$ cat src/rtl/binarization_pkg.sv
// Shared types for the bin-level debinarizers: FSM states and binarization mode encodings.
package binarization_pkg;

    typedef enum logic [1:0] {
        StIdle   = 2'd0,
        StDecode = 2'd1,
        StDone   = 2'd2
    } state_e;

    localparam logic MODE_TRU   = 1'b0;
    localparam logic MODE_UNARY = 1'b1;

endpackage

$ cat src/rtl/unary_tru_debinarizer_if.sv
// Handshake/result bundle between a bin source and the unary/TRU debinarizer.
interface unary_tru_debinarizer_if #(
    parameter int unsigned VALUE_WIDTH = 8,
    parameter int unsigned CMAX_WIDTH  = 3
) ();

    logic                   start_i;
    logic                   sel_i;
    logic [CMAX_WIDTH-1:0]  cmax_i;
    logic                   bin_i;
    logic                   bin_valid_i;
    logic                   bin_ready_o;
    logic [VALUE_WIDTH-1:0] value_o;
    logic [VALUE_WIDTH:0]   bin_count_o;
    logic                   done_o;
    logic                   error_o;

    modport master (
        output start_i, sel_i, cmax_i, bin_i, bin_valid_i,
        input  bin_ready_o, value_o, bin_count_o, done_o, error_o
    );

    modport slave (
        input  start_i, sel_i, cmax_i, bin_i, bin_valid_i,
        output bin_ready_o, value_o, bin_count_o, done_o, error_o
    );

endinterface

$ cat src/rtl/unary_tru_debinarizer.sv
// Serial unary / truncated-unary debinarizer: counts leading 1 bins until a 0 bin,
// the cMax limit (TRU) or value overflow (unary) terminates the decode.
module unary_tru_debinarizer
    import binarization_pkg::*;
#(
    parameter int unsigned VALUE_WIDTH = 8,
    parameter int unsigned CMAX_WIDTH  = 3
) (
    input logic                     clk,
    input logic                     rst,
    unary_tru_debinarizer_if.slave  bus
);

    localparam logic [VALUE_WIDTH-1:0] ValueMax = '1;
    localparam logic [VALUE_WIDTH-1:0] ValueOne = VALUE_WIDTH'(1);
    localparam logic [VALUE_WIDTH:0]   CountOne = (VALUE_WIDTH + 1)'(1);

    state_e                 r_state;
    state_e                 w_state_next;
    logic                   r_sel;
    logic                   w_sel_next;
    logic [CMAX_WIDTH-1:0]  r_cmax;
    logic [CMAX_WIDTH-1:0]  w_cmax_next;
    logic [VALUE_WIDTH-1:0] r_value;
    logic [VALUE_WIDTH-1:0] w_value_next;
    logic [VALUE_WIDTH:0]   r_count;
    logic [VALUE_WIDTH:0]   w_count_next;
    logic                   r_error;
    logic                   w_error_next;

    logic                   w_ready;
    logic                   w_accept;
    logic [VALUE_WIDTH-1:0] w_cmax_ext;

    assign w_cmax_ext = VALUE_WIDTH'(r_cmax);

    always_comb begin
        w_state_next = r_state;
        w_sel_next   = r_sel;
        w_cmax_next  = r_cmax;
        w_value_next = r_value;
        w_count_next = r_count;
        w_error_next = r_error;

        // A new start wins over a bin offered in the same cycle, so ready drops with it.
        w_ready  = (r_state == StDecode) && !bus.start_i;
        w_accept = w_ready && bus.bin_valid_i;

        if (bus.start_i) begin
            w_sel_next   = bus.sel_i;
            w_cmax_next  = bus.cmax_i;
            w_value_next = '0;
            w_count_next = '0;
            w_error_next = 1'b0;
            if ((bus.sel_i == MODE_TRU) && (bus.cmax_i == '0)) begin
                w_state_next = StDone;
            end else begin
                w_state_next = StDecode;
            end
        end else if (w_accept) begin
            w_count_next = r_count + CountOne;
            if (!bus.bin_i) begin
                w_state_next = StDone;
            end else if (r_value == ValueMax) begin
                // Overflowing 1 bin: value stays saturated and the decode is flagged.
                w_error_next = 1'b1;
                w_state_next = StDone;
            end else begin
                w_value_next = r_value + ValueOne;
                if ((r_sel == MODE_TRU) && (w_value_next == w_cmax_ext)) begin
                    w_state_next = StDone;
                end
            end
        end
    end

    always_ff @(posedge clk or posedge rst) begin
        if (rst) begin
            r_state <= StIdle;
            r_sel   <= MODE_TRU;
            r_cmax  <= '0;
            r_value <= '0;
            r_count <= '0;
            r_error <= 1'b0;
        end else begin
            r_state <= w_state_next;
            r_sel   <= w_sel_next;
            r_cmax  <= w_cmax_next;
            r_value <= w_value_next;
            r_count <= w_count_next;
            r_error <= w_error_next;
        end
    end

    assign bus.bin_ready_o = w_ready;
    assign bus.value_o     = r_value;
    assign bus.bin_count_o = r_count;
    assign bus.done_o      = (r_state == StDone);
    assign bus.error_o     = r_error;

endmodule

$ cat src/flat_wrapper.sv
// flat-port wrapper written by rule: the top's interface ports become plain ports
module unary_tru_debinarizer_flat import binarization_pkg::*;
#(
    parameter int unsigned VALUE_WIDTH = 8,
    parameter int unsigned CMAX_WIDTH  = 3
)
  (clk, rst, bus_start_i, bus_sel_i, bus_cmax_i, bus_bin_i, bus_bin_valid_i, bus_bin_ready_o, bus_value_o, bus_bin_count_o, bus_done_o, bus_error_o);
  unary_tru_debinarizer_if #(.VALUE_WIDTH(VALUE_WIDTH), .CMAX_WIDTH(CMAX_WIDTH)) bus_i ();
  input logic clk;
  input logic rst;
  input wire logic [$bits(bus_i.start_i)-1:0] bus_start_i;
  input wire logic [$bits(bus_i.sel_i)-1:0] bus_sel_i;
  input wire logic [$bits(bus_i.cmax_i)-1:0] bus_cmax_i;
  input wire logic [$bits(bus_i.bin_i)-1:0] bus_bin_i;
  input wire logic [$bits(bus_i.bin_valid_i)-1:0] bus_bin_valid_i;
  output wire logic [$bits(bus_i.bin_ready_o)-1:0] bus_bin_ready_o;
  output wire logic [$bits(bus_i.value_o)-1:0] bus_value_o;
  output wire logic [$bits(bus_i.bin_count_o)-1:0] bus_bin_count_o;
  output wire logic [$bits(bus_i.done_o)-1:0] bus_done_o;
  output wire logic [$bits(bus_i.error_o)-1:0] bus_error_o;
  assign bus_i.start_i = bus_start_i;
  assign bus_i.sel_i = bus_sel_i;
  assign bus_i.cmax_i = bus_cmax_i;
  assign bus_i.bin_i = bus_bin_i;
  assign bus_i.bin_valid_i = bus_bin_valid_i;
  assign bus_bin_ready_o = bus_i.bin_ready_o;
  assign bus_value_o = bus_i.value_o;
  assign bus_bin_count_o = bus_i.bin_count_o;
  assign bus_done_o = bus_i.done_o;
  assign bus_error_o = bus_i.error_o;
  unary_tru_debinarizer #(.VALUE_WIDTH(VALUE_WIDTH), .CMAX_WIDTH(CMAX_WIDTH)) u_core (.clk(clk), .rst(rst), .bus(bus_i));
endmodule
$ cat config.mk
export PLATFORM = asap7
export DESIGN_NAME = unary_tru_debinarizer_flat
export DESIGN_NICKNAME = d
export VERILOG_FILES = /design/src/rtl/binarization_pkg.sv /design/src/rtl/unary_tru_debinarizer_if.sv /design/src/rtl/unary_tru_debinarizer.sv /design/src/flat_wrapper.sv
export SDC_FILE = /design/constraint.sdc
export NUM_CORES = 1
export LEC_CHECK = 0
export BUFFER_PORTS_ARGS = -buffer_cell BUFx2_ASAP7_75t_R
export CORE_ASPECT_RATIO = 1.5
export CORE_UTILIZATION = 55
export CORNER = TC
export DETAILED_ROUTE_END_ITERATION = 7
export GPL_ROUTABILITY_DRIVEN = 0
export PLACE_DENSITY = 0.82
export RECOVER_POWER = 25
export SLEW_MARGIN = 0
export SYNTH_ARGS = -nofsm -noshare
export SYNTH_HDL_FRONTEND = slang
export SYNTH_SLANG_ARGS = --single-unit
export TNS_END_PERCENT = 1
$ cat constraint.sdc
# times in ps, capacitances in fF
create_clock -name clk -period 398 [get_ports clk]
set_clock_uncertainty 20 [all_clocks]
set_input_delay 79.6 -clock clk [delete_from_list [all_inputs] [get_ports clk]]
set_output_delay 79.6 -clock clk [all_outputs]
set_load 1 [all_outputs]
After elaboration in Yosys (flattened, before gate mapping)
Index checks and enable logic that the tools add are counted.
{ "word_totals": {"ff_bits": 24, "latch_bits": 0, "ram_bits": 0, "rom_bits": 0, "input_bits": 9, "out_inout_bits": 20, "wordCells": 44, "memories": 0} }
{ "classes": {"addsub": 2, "multipliers": 0, "n_div": 0, "order_cmp": 0, "eq_ne": 6, "shifts": 0, "n_mux": 16, "bitwise_logic": 2, "reduce_logical": 12} }
{ "op_table": {"columns": ["cell", "n"], "rows": [
  ["2-to-1 mux 8 bit", 4],
  ["2-to-1 mux 9 bit", 2],
  ["2-to-1 mux 2 bit", 6],
  ["adder 9 x 1 -> 9 bit (second input constant)", 1],
  ["adder 8 x 1 -> 8 bit (second input constant)", 1],
  ["== test 8 x 3 -> 1 bit", 1],
  ["== test 8 bit (second input constant)", 1],
  ["AND reduction 3 bit", 2],
  ["nonzero test 2 bit", 3],
  ["logical AND 1 bit", 4],
  ["2-to-1 mux 1 bit", 4],
  ["!= test 4 x 2 -> 1 bit (second input constant)", 1],
  ["zero test 3 bit", 1],
  ["== test 2 x 1 -> 1 bit (second input constant)", 1],
  ["== test 2 bit (second input constant)", 1],
  ["!= test 2 bit (second input constant)", 1],
  ["inverter 1 bit", 2],
  ["AND reduction 2 bit", 1],
  ["zero test 1 bit", 1]
]} }

Longest topological paths before layout
Gate-level depths: netlist (run 1).
{ "logic_depth": {"ltp_word": 8, "ltp_mapped": 6, "mapped_depth_nobuf": 5} }

Least setup slack after synthesis (run 1)
Ideal clock, no wire load.
{ "synth_timing": {"path_kind": "register to register", "from": "register u_core.r_value[1], in the netlist u_core.bus.value_o[1]", "to": "register u_core.r_state[1]", "setup_time_ps": 24.7, "arrival_time_ps": 275.4, "required_ps": 353.3, "path_slack_ps": 78.0, "path_stages_with_launch": 7, "n_path_buf": 1, "synth_period_minus_slack_ps": 320.0, "cell_sequence": "DFFASRHQNx1 > BUFx6f > OR5x1 > OR4x2 > OA21x2 > OR5x1 > OAI21x1"} }
{ "synth_via": {"elab_chain_len": 5, "word_cells_on_any_way": 10, "classes_between": "add/sub: 1; eq/ne: 3; mux: 4; reduce/logical: 2"} }
{ "synth_lines": {"columns": ["item", "line_no", "source"], "rows": [
  ["from (decl)", "unary_tru_debinarizer.sv:24", "logic [VALUE_WIDTH-1:0] r_value;"],
  ["from (signal assigned)", "unary_tru_debinarizer.sv:89", "r_value <= w_value_next;"],
  ["adder 8 x 1 -> 8 bit / == test 8 bit (equally long branches)", "unary_tru_debinarizer.sv:69, unary_tru_debinarizer.sv:64", null],
  ["== test 8 x 3 -> 1 bit / 2-to-1 mux 2 bit (equally long branches)", "unary_tru_debinarizer.sv:70, unary_tru_debinarizer.sv:64", null],
  ["logical AND 1 bit / 2-to-1 mux 2 bit (equally long branches)", "unary_tru_debinarizer.sv:70, unary_tru_debinarizer.sv:62", null],
  ["!= test 4 x 2 -> 1 bit (no source line) / 2-to-1 mux 2 bit (equally long branches)", null, null],
  ["AND reduction 2 bit (no source line) / 2-to-1 mux 2 bit (equally long branches)", null, null],
  ["to (signal assigned)", "unary_tru_debinarizer.sv:79", "r_state <= StIdle;"],
  ["to (signal assigned)", "unary_tru_debinarizer.sv:86", "r_state <= w_state_next;"],
  ["to (decl)", "unary_tru_debinarizer.sv:18", "state_e r_state;"]
]} }
Parallel ways exist; a longest one is shown, timed or not. The select of a mux whose other input is x is not followed.
A chain may end at the register's enable or synchronous reset.

Worst setup path after layout (run 1)
{ "layout_timing": {"from": "register u_core.r_value[0], in the netlist u_core.bus.value_o[0]", "to": "register u_core.r_state[1]"} }
Same word-level chain as after synthesis.

==> key figures, run 1 <==
Cells and area
  • Non-filler instance count after layout: between 200 and 300
  • N_diodes: 0
  • Layout fillers: 203
  • Layout area overhead: 21.3%
  • Area of the multi-input gates: 9.64 µm²
  • Sequential Area: slightly above 9 µm²
  • Final net count: around 210
  • Share of cells above drive strength 1: a little over a third
  • Post-route cell area: ~25 µm²

Floorplan
  • Ports: 29
  • Chip height: between 9 and 10 µm
  • Die Wd: between 6 and 7 µm
  • Effective utilization at floorplan: between 50% and 60%
  • Core area: 36.2 µm²
  • Die ar.: roughly 66 µm²
  • Num rows: 27

Timing
  • Setup repair after global routing missed its margin: no
  • Fin crit period: roughly 340 ps
  • Count of final setup violators: 0
  • Worst slew pin tran: 202 ps
  • Final Max Slew Viols: 0
  • Min Hold Slack: around 25 ps
  • Tcrit/Tclk final: 84.2%
  • Final Hold Viols: 0
  • Max Clock Freq: 2980 MHz
  • Relative slew slack: between 30% and 40%
  • Post-Route Setup TNS: 0 ps

Power
  • Logic pwr share: between 20 and 25%
  • Clock power frac: 28.7%
  • Tot Pwr: 0.0966 mW
  • Switching power: 0.0335 mW
  • PD cells: 3870 nW/µm²
  • Switching Share: 34.7%
  • Pleak: 18.4 nW
  • Worst vdd ir: about 1.8 mV
  • Seq pwr share: 51.2%
  • Internal: ~0.063 mW

Placement
  • Placed cells: roughly 250
  • Hpwl dp: 284 µm
  • Port bufs: 28
  • Placed cell area: between 20 and 25 µm²

Synth
  • Netlist Area Pre-Place: about 20 µm²
  • Synth warnings: 1
  • Syn avg cell area: 0.138 µm²
  • Count leader, synth: INVx1
  • Share of the synthesized area in the top cell type: 44.2%
  • Dominant synthesized flop cell: DFFASRHQNx1
  • Sequential fraction of the synthesis area: between 40% and 50%
  • Synth area leader: DFFASRHQNx1
  • Yosys reg bits: 24
  • Mapped Cells: between 100 and 150
  • Post-synth ARST share: 100%
  • Ranking of synthesized cells by area: DFFASRHQNx1 (44%), XNOR2x2 (8.6%), INVx1 (5.7%)
  • Post-synth top cells: INVx1 (27), DFFASRHQNx1 (24), AND2x2 (11), XNOR2x2 (11), OR3x1 (10)
  • Netlist cell types: 27

Worst setup path
  • CP Data Required Time: 408 ps
  • Worst path arrival time: 345 ps
  • Crit Path Max Fanout: 8
  • CP startpoint kind: flop
  • Crit end category: flop
  • Reg2reg path depth: 5
  • Worst Path Class, Setup: reg2reg

Clocking
  • CTS tree: done
  • CTS max path bufs: 2
  • H-tree levels: 1
  • Clk pin slew, worst setup/hold paths: 38 ps
  • Hold Buf Count CTS: 0
  • Root buf cell: BUFx2
  • # clock sinks: 24
  • Clock Latency Late Sink: between 40 and 50 ps
  • Clock buffer count from CTS: 3
  • Post-CTS sizing: 0
  • Postcts setup bufs: 0

Detailed routing
  • 1st-pass router iterations: 2
  • DR vias/cell: 5.63
  • Detailed Route Iter0 Violations: 13
  • Via count: around 1.4k
  • Avg WL per Cell: ~1.4 µm
  • ANT nets after route: 0
  • DR DRC count: 0
  • Total wire length: roughly 370 µm

GRT
  • Number of global-route vias before repair: approximately 1.4k
  • Global-route wire length before repair: between 600 and 700 µm
  • Largest net degree at the start of global routing: 25
  • Grt ovf: 0
  • Global Route Usage Sum: 6.93%

Hold path
  • Hold Crit Depth: 2
  • Hold Path Class: in2reg

Run
  • # Max-Cap Violations: 0

Outcome
  • Outcome: complete, no violations
[final timing paths]
check	from	end	slack [ps]
setup / recovery	u_core.bus.value_o[0]	u_core.r_state[1]	63
hold / removal	bus_start_i	u_core.bus.error_o	25
setup reg to reg	u_core.bus.value_o[0]	u_core.r_state[1]	63
hold reg to reg	u_core.bus.error_o	u_core.bus.error_o	37
max in group asynchronous	rst	u_core.r_cmax[0]	266
min in group asynchronous	rst	u_core.bus.bin_count_o[8]	56
[worst max-delay path, stage by stage, from the launching register on]
cell         delay, ps
DFFASRHQNx1         87
OR5x1               60
OR4x2               61
OA21x2              25
OR5x1               54
OAI21x1             11
[routing by layer]
metal | global-route usage, % | up-vias | wire [µm]
M1 | - | 560 | -
M2 | 13.0 | 768 | 117
M3 | 15.6 | 72 | 199
M4 | 2.17 | 20 | 29
M5 | 2.72 | 0 | 18
M6 | 0 | 0 | 0
M7 | 0 | - | 0
[metrics by stage]
step | setup slack [ps] | util, %
floorplan | 78.0 | -
global placement | 71.7 | 68.4
detailed placement | 66.0 | 68.4
CTS | 65.4 | 69.0
global route | 57.5 | 69.0
finish | 62.7 | 69.0
[kinds of logic (layout without fill, tap and decap cells)]
| group | count (synthesis) | in the layout | synth area share [%] |
|---|---|---|---|
| AO/OA/AOI/OAI | 19 | 19 | 10.3 |
| XOR/XNOR | 12 | 12 | 9.35 |
| buffers and inverters | 34 | 60 | 8.78 |
| flip-flops | 24 | 24 | 44.2 |
| other | 1 | 24 | 0.212 |
| AND/OR/NAND/NOR | 59 | 59 | 27.1 |
[registers in the layout, summed over array words and instances (netlist names)]
| signal | flops |
|---|---|
| u_core.r_cmax | 3 |
| u_core.bus.error_o | 1 |
| u_core.r_sel | 1 |
| u_core.r_state | 2 |
| u_core.bus.value_o | 8 |
| u_core.bus.bin_count_o | 9 |
[power groups by stage]
stage | clock, mW | combinational [mW] | sequential [mW]
floorplan | 0 | 0.0165 | 0.0504
global placement | 0 | 0.0191 | 0.0510
detailed placement | 0 | 0.0194 | 0.0511
CTS | 0.0284 | 0.0195 | 0.0494
global route | 0.0296 | 0.0207 | 0.0496
finish | 0.0277 | 0.0195 | 0.0494
[placed cells by master, fill, tap and decap left out, types with 4 or more instances in the layout]
cell,count
BUFx2,31
INVx1,27
DFFASRHQNx1,24
TIEHIx1,24
XNOR2x2,11
AND2x2,11
OR3x1,10
AND3x1,9
NAND2x1,9
OA21x2,8
OR4x1,4
[layout make-up]
class,count,share of cell area (%)
sequential,24,36.4
clock buffer,3,0.876
timing repair buffer,30,8.87
tap,54,6.30
tie,24,4.20
inverter,27,4.73
multi-input combinational,90,38.6
No activity file was read; power rests on OpenSTA's default activity.
==> run 2: changes to the inputs <==
CORE_UTILIZATION = 50   (was 55)
PLACE_DENSITY = 0.79   (was 0.82)
clock period = 300 ps   (was 398 ps; I/O delays follow)
==> run 2 against run 1 <==
The flow now finishes with violations (negative setup slack). Non-clock buffer count up 10. Total power up 40%. Die area up 7.5%. Maximum frequency up 12%. Final cell count up 5.2%. Worst hold slack worse by 21 ps. Global-route usage about the same. Routed wire length up 3.0%. Critical path type unchanged.
==> key figures, run 2 (synthesis results as in run 1) <==
Timing
  • Final Max Slew Viols: 0
  • Relative slew slack: 36.7%
  • Final Hold Viols: 0
  • Fin crit period: roughly 300 ps
  • Tcrit/Tclk final: 100%
  • Post-Route Setup TNS: -0.876 ps
  • PnR worst setup slack: -0.501 ps
  • Count of final setup violators: 2
  • Setup repair after global routing missed its margin: yes
  • Min Hold Slack: just over 4 ps
  • Max Clock Freq: between 3000 and 4000 MHz
  • Worst slew pin tran: between 200 and 250 ps

Power
  • Internal: between 0.08 and 0.09 mW
  • Pleak: between 20 and 25 nW
  • Seq pwr share: between 40% and 50%
  • Worst vdd ir: 2.47 mV
  • Switching Share: a little over a third
  • Clock power frac: 30.4%
  • Switching power: 0.0482 mW
  • PD cells: around 5200 nW/µm²
  • Logic pwr share: a little over a fifth
  • Tot Pwr: approximately 0.14 mW

Worst setup path
  • Buf/Inv on CP: 1
  • FF-to-FF setup slack: -0.5 ps
  • Worst path arrival time: between 300 and 400 ps
  • Crit Path Max Fanout: 6
  • Crit end category: flop
  • Cell family contributing the most delay on the critical path: simple AND/OR/NAND/NOR gates
  • Crit-path cells: BUFx3 > OA21x2 > OR4x1 > OA211x2 > OR5x1 > OAI21x1
  • Worst Path Class, Setup: reg2reg
  • CP Launch Point: u_core.bus.value_o[1]
  • CP startpoint kind: flop
  • Critical path endpoint: u_core.r_state[1]
  • CP Data Required Time: between 300 and 400 ps
  • Reg2reg start: u_core.bus.value_o[1]
  • Worst path max stage delay: around 69 ps
  • Reg2reg path depth: 6
  • Stages on the worst setup path: 6
  • FF-to-FF End: u_core.r_state[1]
  • Critical-path top delay cell: DFFASRHQNx1

Floorplan
  • Ports: 29
  • Num rows: 28
  • Effective utilization at floorplan: 52.5%
  • Die Wd: between 7 and 8 µm
  • Die ar.: between 70 and 80 µm²
  • Chip height: 9.86 µm
  • Core area: between 30 and 40 µm²

Outcome
  • Failing checks: negative setup slack
  • Outcome: finished, violations left

Cells and area
  • Most common cell after layout, fill and taps aside: BUFx2
  • Post-route cell area: 26.0 µm²
  • Non-filler instance count after layout: 265
  • Most frequent cells in the layout: BUFx2 (31), INVx1 (27), DFFASRHQNx1 (24), TIEHIx1 (24), BUFx3 (12)
  • N_diodes: 0
  • Share of cells above drive strength 1: between 30% and 40%
  • Final design utilization: about 66%
  • Final net count: 219
  • Layout area overhead: 26.3%
  • Max FFs per register: 9

Clocking
  • Clock Latency Late Sink: 51 ps
  • CTS tree: done
  • Clock buffer count from CTS: 3
  • Root buf cell: BUFx2
  • # clock sinks: 24
  • CTS max path bufs: 2
  • H-tree levels: 1
  • Clk pin slew, worst setup/hold paths: around 43 ps

Detailed routing
  • Via count: about 1.5k
  • Total wire length: between 300 and 400 µm
  • Routed wl M4: between 20 and 30 µm
  • WL M2: ~120 µm
  • ANT nets after route: 0
  • M3 Wirelength: 206 µm
  • DR DRC count: 0
  • Detailed Route Iter0 Violations: 16
  • Avg WL per Cell: about 1.4 µm
  • DR vias/cell: between 5 and 6
  • 1st-pass router iterations: 3

Run
  • # Max-Cap Violations: 0

Hold path
  • Hold Path Class: in2reg

Placement
  • Setup Slack @ Placement: -0.682 ps
  • Hpwl dp: around 310 µm
  • Placed cell area: 25.6 µm²
  • Placed cells: 260
  • Port bufs: 28

GRT
  • Global-route wire length before repair: between 600 and 700 µm
  • Global Route Usage Sum: under 10%
  • Number of global-route vias before repair: approximately 1.5k
  • Grt ovf: 0
  • Largest net degree at the start of global routing: 25
run 2: cell count changes in the layout (fill, tap and decap cells not counted), sizes merged:
cell,previous run,this run
BUF,33,43
INV,27,28
run 2: final cells by class:
type                    instances  area (µm²)
well taps                      56        1.63
repair buffers                 40        3.09
clock buffers                   3       0.219
inverters                      27        1.18
fillers                       213        13.2
tie cells                      24        1.05
multi-input cells              90        9.65
clock inverters                 1      0.0729
flip-flops and latches         24        9.10
run 2: per-layer routing:
layer	vias up	part of all wire [%]	global-route usage (%)
M4	18	7.7	1.92
M6	0	0	0
M7	-	0	0
M5	0	5.1	3.03
M1	581	-	-
M3	67	55	15.2
M2	784	32	13.5
run 2: power by group through the flow:
stage | Sequential, mW | Clock (mW) | Combinational [mW]
finish | 0.0648 | 0.0411 | 0.0293
global route | 0.0649 | 0.0443 | 0.0311
CTS | 0.0648 | 0.0419 | 0.0294
detailed placement | 0.0671 | 0 | 0.0290
global placement | 0.0670 | 0 | 0.0284
floorplan | 0.0669 | 0 | 0.0219
run 2: worst min path at each step:
| stage | end | depth (start not counted) | slack [ps] | from |
|---|---|---|---|---|
| global route | u_core.r_cmax[0] | 2 | 2 | bus_cmax_i[0] |
| finish | u_core.bus.error_o | 2 | 4 | bus_start_i |
| CTS | u_core.r_sel | 2 | 4 | bus_sel_i |
| detailed placement | u_core.bus.error_o | 1 | 39 | u_core.bus.error_o |
| global placement | u_core.bus.error_o | 1 | 38 | u_core.bus.error_o |
| floorplan | u_core.bus.error_o | 1 | 36 | u_core.bus.error_o |
run 2: repair_timing:
action,in CTS,in global routing
pin swaps,6,1
hold buffers,0,0
setup buffers,1,0
gates cloned,0,0
gates resized for setup,0,1
endpoints found under the setup margin,3,6
==> run 3: changes to the inputs <==
RECOVER_POWER = 50   (was 25)
==> run 3 against run 2 <==
The flow still finishes with violations (negative setup slack). Final area about the same. Routed wire length did not move. Sequential power about the same. Worst hold slack about the same. Sequential share of layout area about the same. Non-clock buffer count unchanged. Total power about the same. Critical path type unchanged. Clock power is essentially flat. Flip-flop and latch count unchanged. Combinational power about the same. Global-route usage stayed put.
==> key figures, run 3 (synthesis results as in run 1) <==
Detailed routing
  • DR DRC count: 0
  • M3 Wirelength: a little over 200 µm
  • Routed wl M4: approximately 29 µm
  • WL M2: approximately 120 µm
  • Via count: between 1k and 1.5k
  • Total wire length: between 300 and 400 µm
  • Avg WL per Cell: between 1 and 1.5 µm
  • ANT nets after route: 0
  • DR vias/cell: around 5.5
  • 1st-pass router iterations: 3
  • Detailed Route Iter0 Violations: 18

Clocking
  • Clock buffer count from CTS: 3
  • Clock Latency Late Sink: ~51 ps
  • CTS max path bufs: 2
  • CTS tree: done
  • # clock sinks: 24
  • Clk pin slew, worst setup/hold paths: between 40 and 50 ps
  • Hold Buf Count CTS: 0
  • H-tree levels: 1
  • Root buf cell: BUFx2

Timing
  • Final Hold Viols: 0
  • Setup repair after global routing missed its margin: yes
  • Fin crit period: 301 ps
  • PnR worst setup slack: -0.501 ps
  • Worst slew pin tran: about 200 ps
  • Final Max Slew Viols: 0
  • Count of final setup violators: 2
  • Relative slew slack: 36.7%
  • Tcrit/Tclk final: 100%
  • Max Clock Freq: 3330 MHz

Power
  • Switching Share: a little over a third
  • PD cells: 5200 nW/µm²
  • Internal: around 0.087 mW
  • Seq pwr share: around 48%
  • Logic pwr share: about 22%
  • Pleak: around 20 nW
  • Switching power: 0.0482 mW
  • Tot Pwr: 0.135 mW
  • Worst vdd ir: about 2.5 mV
  • Clock power frac: roughly 30%

Worst setup path
  • CP Data Required Time: 317 ps
  • FF-to-FF setup slack: -0.5 ps
  • CP Launch Point: u_core.bus.value_o[1]
  • Crit end category: flop
  • Reg2reg path depth: 6
  • CP startpoint kind: flop
  • Worst path arrival time: about 320 ps
  • FF-to-FF End: u_core.r_state[1]
  • Reg2reg start: u_core.bus.value_o[1]
  • Worst Path Class, Setup: reg2reg
  • Crit Path Max Fanout: 6
  • Critical path endpoint: u_core.r_state[1]

Cells and area
  • Non-filler instance count after layout: about 270
  • Final net count: around 220
  • Share of cells above drive strength 1: roughly two fifths
  • Most frequent cells in the layout: BUFx2 (32), INVx1 (27), DFFASRHQNx1 (24), TIEHIx1 (24)
  • N_diodes: 0
  • Layout area overhead: 26.2%
  • Max FFs per register: 9
  • Most common cell after layout, fill and taps aside: BUFx2

Outcome
  • Outcome: finished, violations left
  • Failing checks: negative setup slack

GRT
  • Number of global-route vias before repair: 1476
  • Global Route Usage Sum: under 10%
  • Routing usage on M2: approximately 14%
  • GR Util M3: between 15 and 20%
  • Largest net degree at the start of global routing: 25
  • Grt ovf: 0
  • Top Usage Layer GRT: M3
  • M4 Use GR: approximately 1.9%
  • Global-route wire length before repair: roughly 650 µm

Floorplan
  • Ports: 29
  • Chip height: approximately 9.9 µm
  • Num rows: 28
  • Die ar.: 71.4 µm²
  • Die Wd: 7.24 µm
  • Effective utilization at floorplan: between 50% and 60%
  • Core area: around 40 µm²

Placement
  • Hpwl dp: just over 300 µm
  • Port bufs: 28
  • Placed cells: 260

Run
  • # Max-Cap Violations: 0

Hold path
  • Hold Path Class: in2reg
run 3: cell count changes in the layout (fill, tap and decap cells not counted):
cell / previous run / this run
BUFx2: 31 / 32
BUFx3: 12 / 11
run 3: worst min-delay path by stage:
stage	startpoint	cells after the start	endpoint
finish	bus_start_i	2	u_core.bus.error_o
global route	bus_cmax_i[0]	2	u_core.r_cmax[0]
CTS	bus_sel_i	2	u_core.r_sel
detailed placement	u_core.bus.error_o	1	u_core.bus.error_o
global placement	u_core.bus.error_o	1	u_core.bus.error_o
floorplan	u_core.bus.error_o	1	u_core.bus.error_o
run 3: area by class of cell:
cell class	instances	area, µm²
multi-input cells	90	9.65
inverters	27	1.18
tie cells	24	1.05
clock buffers	3	0.219
fillers	214	13.2
well taps	56	1.63
flip-flops and latches	24	9.10
repair buffers	40	3.08
clock inverters	1	0.0729
run 3: per-layer routing:
layer / up-vias / part of all wire [%]
M1: 581 / -
M3: 67 / 55
M4: 18 / 7.7
M7: - / 0
M2: 784 / 32
M5: 0 / 5.1
M6: 0 / 0
run 3: timing repair:
item                                   in CTS  in global routing
endpoints found under the hold margin       0                  0
resized for setup                           0                  1
pin swaps                                   6                  1
setup buffers                               1                  0
setup endpoints to repair                   3                  6
run 3: power groups by stage:
stage / clock network [mW] / registers [mW] / logic, mW
global placement: 0 / 0.0670 / 0.0284
CTS: 0.0419 / 0.0648 / 0.0294
floorplan: 0 / 0.0669 / 0.0219
detailed placement: 0 / 0.0671 / 0.0290
global route: 0.0443 / 0.0649 / 0.0310
finish: 0.0411 / 0.0648 / 0.0292
run 3: stage by stage:
| stage | setup TNS (ps) | utilization (%) | worst slack (ps) | cell area (µm²) | hold slack (ps) |
|---|---|---|---|---|---|
| floorplan | -19.5 | - | -10.6 | 21.6 | 36.4 |
| global placement | 0 | 65.3 | 4.79 | 25.6 | 38.3 |
| detailed placement | -0.682 | 65.3 | -0.682 | 25.6 | 39.3 |
| CTS | -3.63 | 66.3 | -1.89 | 26.0 | 3.86 |
| global route | -20.9 | 66.3 | -6.38 | 26.0 | 2.33 |
| finish | -0.876 | 66.3 | -0.501 | 26.0 | 4.10 |
run 3: critical path, stage by stage, from the launching register on:
cell and delay (ps):
DFFASRHQNx1 69, BUFx3 30, OA21x2 28, OR4x1 38, OA211x2 36, OR5x1 52
OAI21x1 11
